<file path="src/rtl/video_cache_writer_pkg.sv">
// video_cache_writer_pkg: shared constants, phase type and phase sequencing for the video cache writer.
package video_cache_writer_pkg;

    localparam int COLOR_LEN            = 12;
    localparam int FRAME_PIXELS_DEFAULT = 1024;
    localparam int PACKET_BUFFER_SIZE   = 1024;

    typedef enum logic [1:0] {IDLE, PH0, PH1, PH2} phase_t;

    function automatic phase_t next_phase(input phase_t p);
        return (p == PH0) ? PH1 : (p == PH1) ? PH2 : PH0;
    endfunction

endpackage

</file>
<file path="src/rtl/video_cache_writer_pixel_unpack.sv">
// pixel_unpack: turns a 3-byte group into two 12-bit pixels, keeping the previous byte of the group.
module pixel_unpack
    import video_cache_writer_pkg::*;
(
    input  logic                 clk,
    input  logic                 rst,
    input  logic                 take,
    input  logic [1:0]           role,
    input  logic [7:0]           data,
    output logic                 pix_vld,
    output logic [COLOR_LEN-1:0] pix
);

    logic [7:0] part_q, part_d;

    // role is the phase this byte plays: PH0 opens a group, PH1/PH2 each complete one pixel
    always_comb begin
        pix_vld = take & ((role == PH1) | (role == PH2));
        pix     = (role == PH1) ? {part_q, data[7:4]} : {part_q[3:0], data};
        part_d  = take ? data : part_q;
    end

    always_ff @(posedge clk or posedge rst) begin
        if (rst) part_q <= '0;
        else     part_q <= part_d;
    end

endmodule

</file>
<file path="src/rtl/video_cache_writer.sv">
// video_cache_writer: writes a packed 12-bit pixel stream into the video cache RAM, one frame per packet.
module video_cache_writer
    import video_cache_writer_pkg::*;
#(
    parameter int RAM_SIZE     = PACKET_BUFFER_SIZE,
    parameter int FRAME_PIXELS = FRAME_PIXELS_DEFAULT
)
(
    input  logic                        clk,
    input  logic                        rst,
    input  logic                        in_valid,
    input  logic                        in_start,
    input  logic                        in_end,
    input  logic [7:0]                  in_data,
    output logic                        ram_write_req,
    output logic [$clog2(RAM_SIZE)-1:0] ram_write_addr,
    output logic [COLOR_LEN-1:0]        ram_write_val,
    output logic                        frame_done,
    output logic                        frame_err
);

    localparam int AW = $clog2(RAM_SIZE);

    phase_t               state_q, state_d, role;
    logic [AW-1:0]        cnt_q, cnt_d, addr_q, addr_d;
    logic [COLOR_LEN-1:0] val_q, val_d, pix;
    logic                 req_q, req_d, done_q, done_d, err_q, err_d;
    logic                 start, take, last, pix_vld;

    pixel_unpack u_unpack (
        .clk     (clk),
        .rst     (rst),
        .take    (take),
        .role    (role),
        .data    (in_data),
        .pix_vld (pix_vld),
        .pix     (pix)
    );

    // every response is registered, so it appears one cycle after the accepted byte
    always_comb begin
        start   = in_valid & in_start;
        take    = in_valid & (in_start | (state_q != IDLE));
        role    = start ? PH0 : state_q;
        last    = pix_vld & (cnt_q == AW'(FRAME_PIXELS - 1));
        state_d = state_q;
        cnt_d   = cnt_q;
        addr_d  = addr_q;
        val_d   = val_q;
        req_d   = 1'b0;
        done_d  = 1'b0;
        err_d   = 1'b0;
        if (take && start) begin
            err_d   = (state_q != IDLE) | in_end;
            cnt_d   = '0;
            state_d = in_end ? IDLE : PH1;
        end else if (take) begin
            done_d  = last;
            err_d   = in_end & ~last;
            state_d = (last || in_end) ? IDLE : next_phase(state_q);
            if (pix_vld) begin
                req_d  = 1'b1;
                addr_d = cnt_q;
                val_d  = pix;
                cnt_d  = cnt_q + AW'(1);
            end
        end
    end

    always_ff @(posedge clk or posedge rst) begin
        if (rst) begin
            state_q <= IDLE;
            cnt_q   <= '0;
            addr_q  <= '0;
            val_q   <= '0;
            req_q   <= 1'b0;
            done_q  <= 1'b0;
            err_q   <= 1'b0;
        end else begin
            state_q <= state_d;
            cnt_q   <= cnt_d;
            addr_q  <= addr_d;
            val_q   <= val_d;
            req_q   <= req_d;
            done_q  <= done_d;
            err_q   <= err_d;
        end
    end

    assign ram_write_req  = req_q;
    assign ram_write_addr = addr_q;
    assign ram_write_val  = val_q;
    assign frame_done     = done_q;
    assign frame_err      = err_q;

endmodule
</file>
<file path="config.mk">
export PLATFORM = asap7
export DESIGN_NAME = video_cache_writer
export DESIGN_NICKNAME = d
export VERILOG_FILES = /design/src/rtl/video_cache_writer_pkg.sv /design/src/rtl/video_cache_writer_pixel_unpack.sv /design/src/rtl/video_cache_writer.sv
export SDC_FILE = /design/constraint.sdc
export NUM_CORES = 1
export LEC_CHECK = 0
export BUFFER_PORTS_ARGS = -buffer_cell BUFx4_ASAP7_75t_R
export CORE_ASPECT_RATIO = 2
export CORE_MARGIN = 1.5
export CORE_UTILIZATION = 45
export CORNER = WC
export CTS_BUF_LIST = BUFx2_ASAP7_75t_R
export CTS_CLUSTER_DIAMETER = 10
export DETAILED_ROUTE_END_ITERATION = 7
export GPL_TIMING_DRIVEN = 0
export PLACE_DENSITY = 0.74
export RECOVER_POWER = 25
export SLEW_MARGIN = 20
export SYNTH_ARGS = -nofsm -noshare
export SYNTH_HDL_FRONTEND = slang
export SYNTH_SLANG_ARGS = --single-unit
</file>
<file path="constraint.sdc">
# times in ps, capacitances in fF
create_clock -name clk -period 1147 [get_ports clk]
set_input_delay 0 -clock clk [delete_from_list [all_inputs] [get_ports clk]]
set_output_delay 0 -clock clk [all_outputs]
set_load 2 [all_outputs]
</file>
==> results.toml, run 1 <==
[outcome]
status = "complete, no violations"

[power_and_ir_drop]
p_leak_nw = 418
ir_drop_mv = 0.613
power-per-cell-area_nw_per_um2 = 2450

[placement]
dp_cells = 405
dpl_cell_area_um2 = 42.8
dp_hpwl_um = 528
dp_slack_ps = 742
port_buffers = 37
gp_congestion = 0.510

[global_routing]
grt_max_degree = 21
gr-total-overflow = 0
grt_use_total_pct = 6.24
grt_pass1_vias = 2426
grt_pass1_wl_um = 1120

[floorplan]
die_w_um = 9.14
design.core.area_um2 = 74.1
dieArea_um2 = 140
die_h_um = 15.3
initial_core_util_pct = 45.8
row_count = 45
pin_count = 38

[synthesis]
syn_inst = 232
yosys.area_share.xor_xnor_pct = 0.472
synth_warnings = 1
synth_compound_area_share_pct = 21.5
synth_comb_area_leader = "compound AO/OA/AOI/OAI gates"
yosys_register_bits = 45
synth_area_per_cell_um2 = 0.146
async_flop_share_pct = 100
synth.distinct_cells = 31
synth_ff_type = "DFFASRHQNx1"
yosys.area_share.simple_pct = 19.1
syn_area_um2 = 34.0
synth_adder_area_share_pct = 0
ys_seq_area_share_pct = 50.2

[clock_network]
cts.path.max_buffers = 2
ctsResizeCount = 0
cts_tree = "done"
clkSlewWorstSetupHoldPaths_ps = 60
cts_setup_buffers = 0
cts-buffers-inserted = 5
insertion_delay_ps = 83
cts_sinks = 45
h-tree-depth = 2
cts_root_buf = "BUFx2"
postCtsHoldBufs = 27

[layout]
design_area_um2 = 45.6
drive_gt1_share_pct = 39.3
final_nets = 371
nFillCells = 415
instances_no_fill = 449
syn_to_final_growth_pct = 34.3
n_antenna_cell = 0

[worst_setup_path]
worstPathArrival_ps = 524
reg2reg_depth = 6
cp_top_family = "simple AND/OR/NAND/NOR gates"
cpPeakStageDelay_ps = 136
r2r_end = "cnt_q[9]"
rrSetupSlack_ps = 680
crit_top_cell = "BUFx2"
worstSetupStartpointType = "flop"
cp_slowest_cell = "DFFASRHQNx1"
critPathLaunch = "cnt_q[0]"
rr_startpoint = "cnt_q[0]"
end_kind = "flop"
crit_type = "flop to flop"
cp.buffers_inverters = 2
cp_data_required_time_ps = 1204
critPathMaxFanout = 7
cp_cell_sequence = "OR3x1 -> OR5x1 -> OR4x1 -> BUFx2 -> OAI21x1 -> BUFx2"

[timing]
finalHoldViolCount = 0
worstMarginPinSlew_ps = 136
fin_tns_setup_ps = 0
finClkSkew_ps = 8.44
setup_viol = 0
fmax_mhz = 2140
setup_ws_ps = 680
slew_headroom_pct = 57.5
rsz0062_at_grt = "no"
finalCritPeriodShare_pct = 40.7
fin_crit_ps = 467
slew_viol_final = 0

[hold_path]
holdPathStages = 4
min_from = "in_valid"
holdPathEnd = "frame_err"
hold_path_class = "input port to flop"

[drt]
vias = 2519
drt-total-wl_um = 696
drt_iter0_drc = 51
detail-route-antenna-nets = 0
drtPass1Iterations = 2
vias_per_cell = 5.61
avgRoutedWirePerCell_um = 1.55
route.detailed.drc = 0

[run]
cap_violations = 0
-- synthesized netlist by cell type (2+ instances only) --
master	count	area, um2
OAI22x1	2	0.292
INVx1	41	1.79
OA211x2	5	0.583
OR4x1	8	0.816
AOI211x1	4	0.700
AO21x1	9	0.787
OR3x1	9	0.787
DFFASRHQNx1	45	17.1
INVx2	2	0.117
BUFx3	6	0.525
BUFx2	5	0.365
OR5x1	2	0.233
AOI21x1	6	0.700
OA21x2	18	1.84
OR2x2	2	0.175
OA31x2	4	0.875
NOR2x1	2	0.175
AND2x2	12	1.05
AND4x1	6	0.612
OAI21x1	4	0.467
AO22x1	3	0.394
AND3x1	2	0.175
NAND2x1	27	2.36
-- logic make-up after synthesis --
family	after synthesis
AO/OA/AOI/OAI	59
buffers and inverters	55
AND/OR/NAND/NOR	71
flip-flops	45
XOR/XNOR	1
other	1
-- power by group --
| part | internal (mW) | total [mW] | switching (mW) | leakage, nW |
|---|---|---|---|---|
| Clock | 0.00454 | 0.0158 | 0.0113 | 7.07 |
| Sequential | 0.0434 | 0.0493 | 0.00581 | 106 |
| Combinational | 0.0251 | 0.0467 | 0.0214 | 304 |
-- worst max path at each step --
| stage | depth (start not counted) | slack [ps] | to |
|---|---|---|---|
| finish | 6 | 680 | cnt_q[9] |
| global route | 6 | 670 | cnt_q[9] |
| CTS | 6 | 683 | cnt_q[9] |
| detailed placement | 4 | 742 | cnt_q[9] |
| global placement | 4 | 744 | cnt_q[9] |
| floorplan | 4 | 761 | cnt_q[9] |
-- worst reg2reg max path, stage delays in order (launching register included) --
cell         delay (ps)
DFFASRHQNx1         136
OR3x1                75
OR5x1                91
OR4x1                64
BUFx2                33
OAI21x1              11
BUFx2                31
-- flip-flops by register name (all words and copies together), names as in the netlist --
register,flops
cnt_q,10
ram_write_req,1
state_q,2
frame_err,1
ram_write_addr,10
u_unpack.part_q,8
ram_write_val,12
frame_done,1
-- final cells by class --
| cell class | count | area (um2) | share of cell area (%) |
|---|---|---|---|
| clock buffer | 6 | 0.437 | 0.959 |
| buffer | 12 | 1.01 | 2.21 |
| clock inverter | 2 | 0.117 | 0.256 |
| tie | 45 | 1.97 | 4.31 |
| timing repair buffer | 75 | 6.55 | 14.3 |
| tap | 90 | 2.62 | 5.75 |
| multi-input combinational | 131 | 14.0 | 30.6 |
| inverter | 43 | 1.91 | 4.19 |
| sequential | 45 | 17.1 | 37.4 |
-- cell usage in the layout (no fill, tap or decap), types with 3 or more instances in the layout --
master and n:
NAND2x1 27, INVx1 41, BUFx2 49, AOI21x1 6, OAI21x1 4, AO22x1 3, AND4x1 6, TIEHIx1 45
OA31x2 4, INVx2 4, DFFASRHQNx1 45, OA211x2 5, OA21x2 18, AO21x1 9, AOI211x1 4, BUFx4 37
BUFx3 6, OR4x1 8, OR3x1 9, AND2x2 12
-- metrics by stage --
step / util (%) / hold WS (ps) / power [mW]
floorplan: - / 13.5 / 0.0789
global placement: 57.1 / 52.9 / 0.0953
detailed placement: 57.8 / 29.2 / 0.0961
CTS: 61.2 / 1.29 / 0.113
global route: 61.5 / 1.76 / 0.117
finish: 61.5 / 5.44 / 0.112
-- metal layers --
metal  track usage [%]  wire (um)  up-vias
M4                1.74         38       27
M6                   0          0        0
M7                   0          0        -
M2                10.4        211     1401
M5                2.03         26        0
M1                   -          -      976
M3                15.6        419      115
No activity file was read; power rests on OpenSTA's default activity.
==> inputs of run 2 (changes only) <==
--- a/config.mk
+++ b/config.mk
@@ -14,7 +14,7 @@
 export CTS_CLUSTER_DIAMETER = 10
 export DETAILED_ROUTE_END_ITERATION = 7
 export GPL_TIMING_DRIVEN = 0
-export PLACE_DENSITY = 0.74
+export PLACE_DENSITY = 0.76
 export RECOVER_POWER = 25
 export SLEW_MARGIN = 20
 export SYNTH_ARGS = -nofsm -noshare
==> constraint.sdc (replaced) <==
# times in ps, capacitances in fF
create_clock -name clk -period 380 [get_ports clk]
set_input_delay 0 -clock clk [delete_from_list [all_inputs] [get_ports clk]]
set_output_delay 0 -clock clk [all_outputs]
set_load 2 [all_outputs]
==> run 2 against run 1 <==
Against the previous run: cell area up 1.7%; fmax grew 24%; first-iteration DRC count shrank 7.8%; highest routed layer unchanged.
==> results.toml, run 2 (synthesis results as in run 1) <==
[layout]
design_area_um2 = 46.4
instances_no_fill = 458
post-route-util_pct = 62.6
n_antenna_cell = 0
final_nets = 380
drive_gt1_share_pct = 41.6
final_cell_mix = "BUFx2 (57), DFFASRHQNx1 (45), TIEHIx1 (45)"
syn_to_final_growth_pct = 36.5
nFillCells = 419
final_common_cell = "BUFx2"
largest_reg_flops = 12

[global_routing]
grt_max_degree = 22
gr-total-overflow = 0
grt_use_m2_pct = 11.1
top_usage_layer = "M3"
m3_usage_pct = 16.4
grt_use_total_pct = 6.48
grtUsagem4_pct = 1.51
grt_pass1_wl_um = 1170
grt_pass1_vias = 2483

[floorplan]
initial_core_util_pct = 45.8
die_h_um = 15.3
row_count = 45
dieArea_um2 = 140
design.core.area_um2 = 74.1
die_w_um = 9.14
pin_count = 38

[placement]
dp_cells = 405
dpl_cell_area_um2 = 42.8
gp_congestion = 0.504
port_buffers = 37
dp_hpwl_um = 533
dp_slack_ps = -25.6

[worst_setup_path]
rrSetupSlack_ps = 4
crit_type = "flop to flop"
critPathMaxFanout = 5
worstSetupStartpointType = "flop"
cp_data_required_time_ps = 435
worstPathArrival_ps = 431
end_kind = "flop"

[drt]
route.detailed.drc = 0
wl_m3_um = 454
detail-route-antenna-nets = 0
drt_iter0_drc = 47
wl_m4_um = 30
avgRoutedWirePerCell_um = 1.59
drtPass1Iterations = 4
drt-total-wl_um = 730
vias = 2591
drt-m2-wl_um = 223
vias_per_cell = 5.66

[power_and_ir_drop]
internal_power_mw = 0.223
power-per-cell-area_nw_per_um2 = 7360
power_mw = 0.341
p_sw_mw = 0.118
p_clk_share_pct = 13.9
p_leak_nw = 434
seqPwrFrac_pct = 42.7
power_switching_share_pct = 34.5
ir_drop_mv = 1.53
pwr-share-comb_pct = 43.4

[clock_network]
clkSlewWorstSetupHoldPaths_ps = 57
insertion_delay_ps = 85
cts_tree = "done"
h-tree-depth = 2
cts_sinks = 45
cts_root_buf = "BUFx2"
cts.path.max_buffers = 2
cts-buffers-inserted = 5

[timing]
finalCritPeriodShare_pct = 98.9
fmax_mhz = 2660
setup_ws_ps = 4.15
rsz0062_at_grt = "no"
setup_viol = 0
slew_viol_final = 0
fin_tns_setup_ps = 0
slew_headroom_pct = 54.8
finClkSkew_ps = 10.8
hold_slack_ps = 3.59
worstMarginPinSlew_ps = 145
fin_crit_ps = 376
finalHoldViolCount = 0

[outcome]
status = "complete, no violations"

[run]
cap_violations = 0

[hold_path]
hold_path_class = "input port to flop"
-- run 2: area by class of cell --
cell class,count,area (um2),area share [%]
clock buffers,6,0.437,0.943
plain buffers,12,1.05,2.26
repair buffers,84,7.20,15.5
well taps,90,2.62,5.66
flip-flops and latches,45,17.1,36.8
multi-input cells,131,14.0,30.1
tie cells,45,1.97,4.24
inverters,43,1.94,4.18
clock inverters,2,0.117,0.251
-- run 2: power groups by stage --
| stage | clock network [mW] | logic, mW | registers, mW |
|---|---|---|---|
| final | 0.0476 | 0.148 | 0.146 |
| after global routing | 0.0515 | 0.156 | 0.147 |
| after CTS | 0.0490 | 0.148 | 0.146 |
| after detailed placement | 0 | 0.137 | 0.152 |
| after global placement | 0 | 0.135 | 0.152 |
| after floorplan | 0 | 0.0881 | 0.149 |
-- run 2: what timing repair did --
action | 4_1_cts | 5_1_grt
setup endpoints to repair | 7 | 7
hold buffers | 27 | 8
cloned | 0 | 0
gates resized for setup | 3 | 3
endpoints found under the hold margin | 72 | 9
setup buffers | 7 | 3
pin swaps | 1 | 4
-- run 2: path summary, 6_finish.rpt --
kind                            cells past startpoint          endpoint              from
worst max-delay path                                4          cnt_q[9]          cnt_q[2]
worst max register to register                      4          cnt_q[9]          cnt_q[2]
worst min register to register                      1  ram_write_val[4]  ram_write_val[4]
worst min-delay path                                4         frame_err            in_end
min in group asynchronous                           6  ram_write_val[5]               rst
max in group asynchronous                           6         frame_err               rst
-- run 2: critical path, cell delays in order, from the launching register on --
cell and delay [ps]:
DFFASRHQNx1 110, OR3x1 67, OR5x1 90, OR4x1 68
OAI21x1 14
-- run 2: routing by layer --
metal	vias to the layer above	part of all wire [%]
M7	-	0
M3	99	62
M4	35	4.1
M5	0	2.9
M6	0	0
M1	994	-
M2	1463	31
==> inputs of run 3 (changes only) <==
--- a/config.mk
+++ b/config.mk
@@ -6,7 +6,7 @@
 export NUM_CORES = 1
 export LEC_CHECK = 0
 export BUFFER_PORTS_ARGS = -buffer_cell BUFx4_ASAP7_75t_R
-export CORE_ASPECT_RATIO = 2
+export CORE_ASPECT_RATIO = 0.6
 export CORE_MARGIN = 1.5
 export CORE_UTILIZATION = 45
 export CORNER = WC
==> run 3 against run 2 <==
Against the previous run: flip-flop and latch count stayed put; die area down 1.0%; critical path depth stayed put; sequential power hardly changed; largest power group unchanged.
==> results.toml, run 3 (synthesis results as in run 1) <==
[layout]
final_cell_mix = "BUFx2 (53), DFFASRHQNx1 (45), TIEHIx1 (45)"
design_area_um2 = 45.0
nFillCells = 396
regArea_um2 = 17.1
drive_gt1_share_pct = 40.8
syn_to_final_growth_pct = 32.4
final_common_cell = "BUFx2"
n_antenna_cell = 0
largest_reg_flops = 12
final_nets = 376
multiInputGateArea_um2 = 14.0
instances_no_fill = 411

[global_routing]
grt_pass1_vias = 2282
grt_pass1_wl_um = 1140
grt_max_degree = 23
gr-total-overflow = 0
grt_use_total_pct = 6.33

[worst_setup_path]
r2r_end = "cnt_q[9]"
reg2reg_depth = 4
worstSetupStartpointType = "flop"
rrSetupSlack_ps = 0.5
cp_cell_sequence = "OR3x1 -> OR5x1 -> OR4x1 -> OAI21x1"
cpPeakStageDelay_ps = 109
end_kind = "flop"
critPathMaxFanout = 5
crit_type = "flop to flop"
rr_startpoint = "cnt_q[0]"
cp_data_required_time_ps = 432
worstPathArrival_ps = 431
cp_slowest_cell = "DFFASRHQNx1"

[power_and_ir_drop]
ir_drop_mv = 4.47
seqPwrFrac_pct = 42.8
p_leak_nw = 436
pwr-share-comb_pct = 43.7
power_mw = 0.341
internal_power_mw = 0.224
p_sw_mw = 0.117
power_switching_share_pct = 34.2
power-per-cell-area_nw_per_um2 = 7590
p_clk_share_pct = 13.5

[hold_path]
holdPathStages = 4
hold_path_class = "input port to flop"
min_from = "in_data[0]"
holdPathEnd = "u_unpack.part_q[0]"

[timing]
finalCritPeriodShare_pct = 99.9
setup_viol = 0
finalHoldViolCount = 0
fin_crit_ps = 380
worstMarginPinSlew_ps = 155
fmax_mhz = 2630
slew_viol_final = 0
setup_ws_ps = 0.460
fin_tns_setup_ps = 0
rsz0062_at_grt = "yes"
finClkSkew_ps = 7.95
slew_headroom_pct = 51.5

[run]
cap_violations = 0

[placement]
dp_cells = 363
dp_hpwl_um = 511
gp_congestion = 0.521
port_buffers = 37
dpl_cell_area_um2 = 41.6
dp_slack_ps = -22.7

[drt]
drt_iter0_drc = 44
vias = 2627
avgRoutedWirePerCell_um = 1.73
detail-route-antenna-nets = 0
drt-total-wl_um = 713
drtPass1Iterations = 4
route.detailed.drc = 0
vias_per_cell = 6.39

[clock_network]
insertion_delay_ps = 81
cts_root_buf = "BUFx2"
h-tree-depth = 2
cts-buffers-inserted = 5
cts_sinks = 45
clkSlewWorstSetupHoldPaths_ps = 59
cts_tree = "done"
cts.path.max_buffers = 2

[floorplan]
die_h_um = 9.73
dieArea_um2 = 138
row_count = 24
design.core.area_um2 = 72.4
initial_core_util_pct = 46.9
pin_count = 38
die_w_um = 14.2

[outcome]
status = "complete, no violations"
==> run 3: how the worst max path moves through the flow <==
stage	from	to	slack [ps]
after CTS	state_q[1]	state_q[0]	0.002
after floorplan	cnt_q[1]	cnt_q[9]	-4
after global placement	cnt_q[1]	cnt_q[9]	-21
after global routing	cnt_q[1]	cnt_q[9]	-8
final	cnt_q[0]	cnt_q[9]	0.5
after detailed placement	cnt_q[1]	cnt_q[9]	-23
==> run 3: timing repair <==
| action | 4_1_cts | 5_1_grt |
|---|---|---|
| gates resized for setup | 4 | 4 |
| endpoints found under the setup margin | 7 | 7 |
| setup buffers | 6 | 4 |
| pin swaps | 0 | 4 |
| endpoints found under the hold margin | 50 | 6 |
| hold buffers | 26 | 5 |
==> run 3: metrics by stage <==
step                utilization (%)  hold slack (ps)
detailed placement             57.4             25.5
floorplan                         -             13.5
CTS                            61.4             3.57
global placement               56.7             52.4
global route                   62.1           0.0514
finish                         62.1             7.64
==> run 3: layout make-up <==
class	count	share of cell area, %
sequential	45	37.9
multi-input combinational	131	31.1
timing repair buffer	80	15.4
tie	45	4.38
inverter	43	4.31
tap	48	3.11
buffer	12	2.72
clock buffer	6	0.972
clock inverter	1	0.130
==> run 3: layer usage <==
layer / share of wire [%] / wire [um] / global-route usage, %
M7: 0 / 0 / 0
M6: 0 / 0 / 0
M5: 2.4 / 17 / 1.48
M4: 11 / 75 / 2.10
M3: 44 / 312 / 10.8
M2: 43 / 307 / 16.8
==> run 3: worst max-delay path: cells and delay by family, from the launching register on <==
family          cells  cell delay, ps
compound gates      1              15
simple gates        3             226
flops               1             109
==> run 3: power groups by stage <==
stage          clock (mW)  sequential, mW  combinational (mW)
2_1_floorplan           0           0.149              0.0881
3_3_place_gp            0           0.152               0.134
3_5_place_dp            0           0.152               0.137
4_1_cts            0.0470           0.146               0.148
5_1_grt            0.0503           0.147               0.157
6_report           0.0461           0.146               0.149
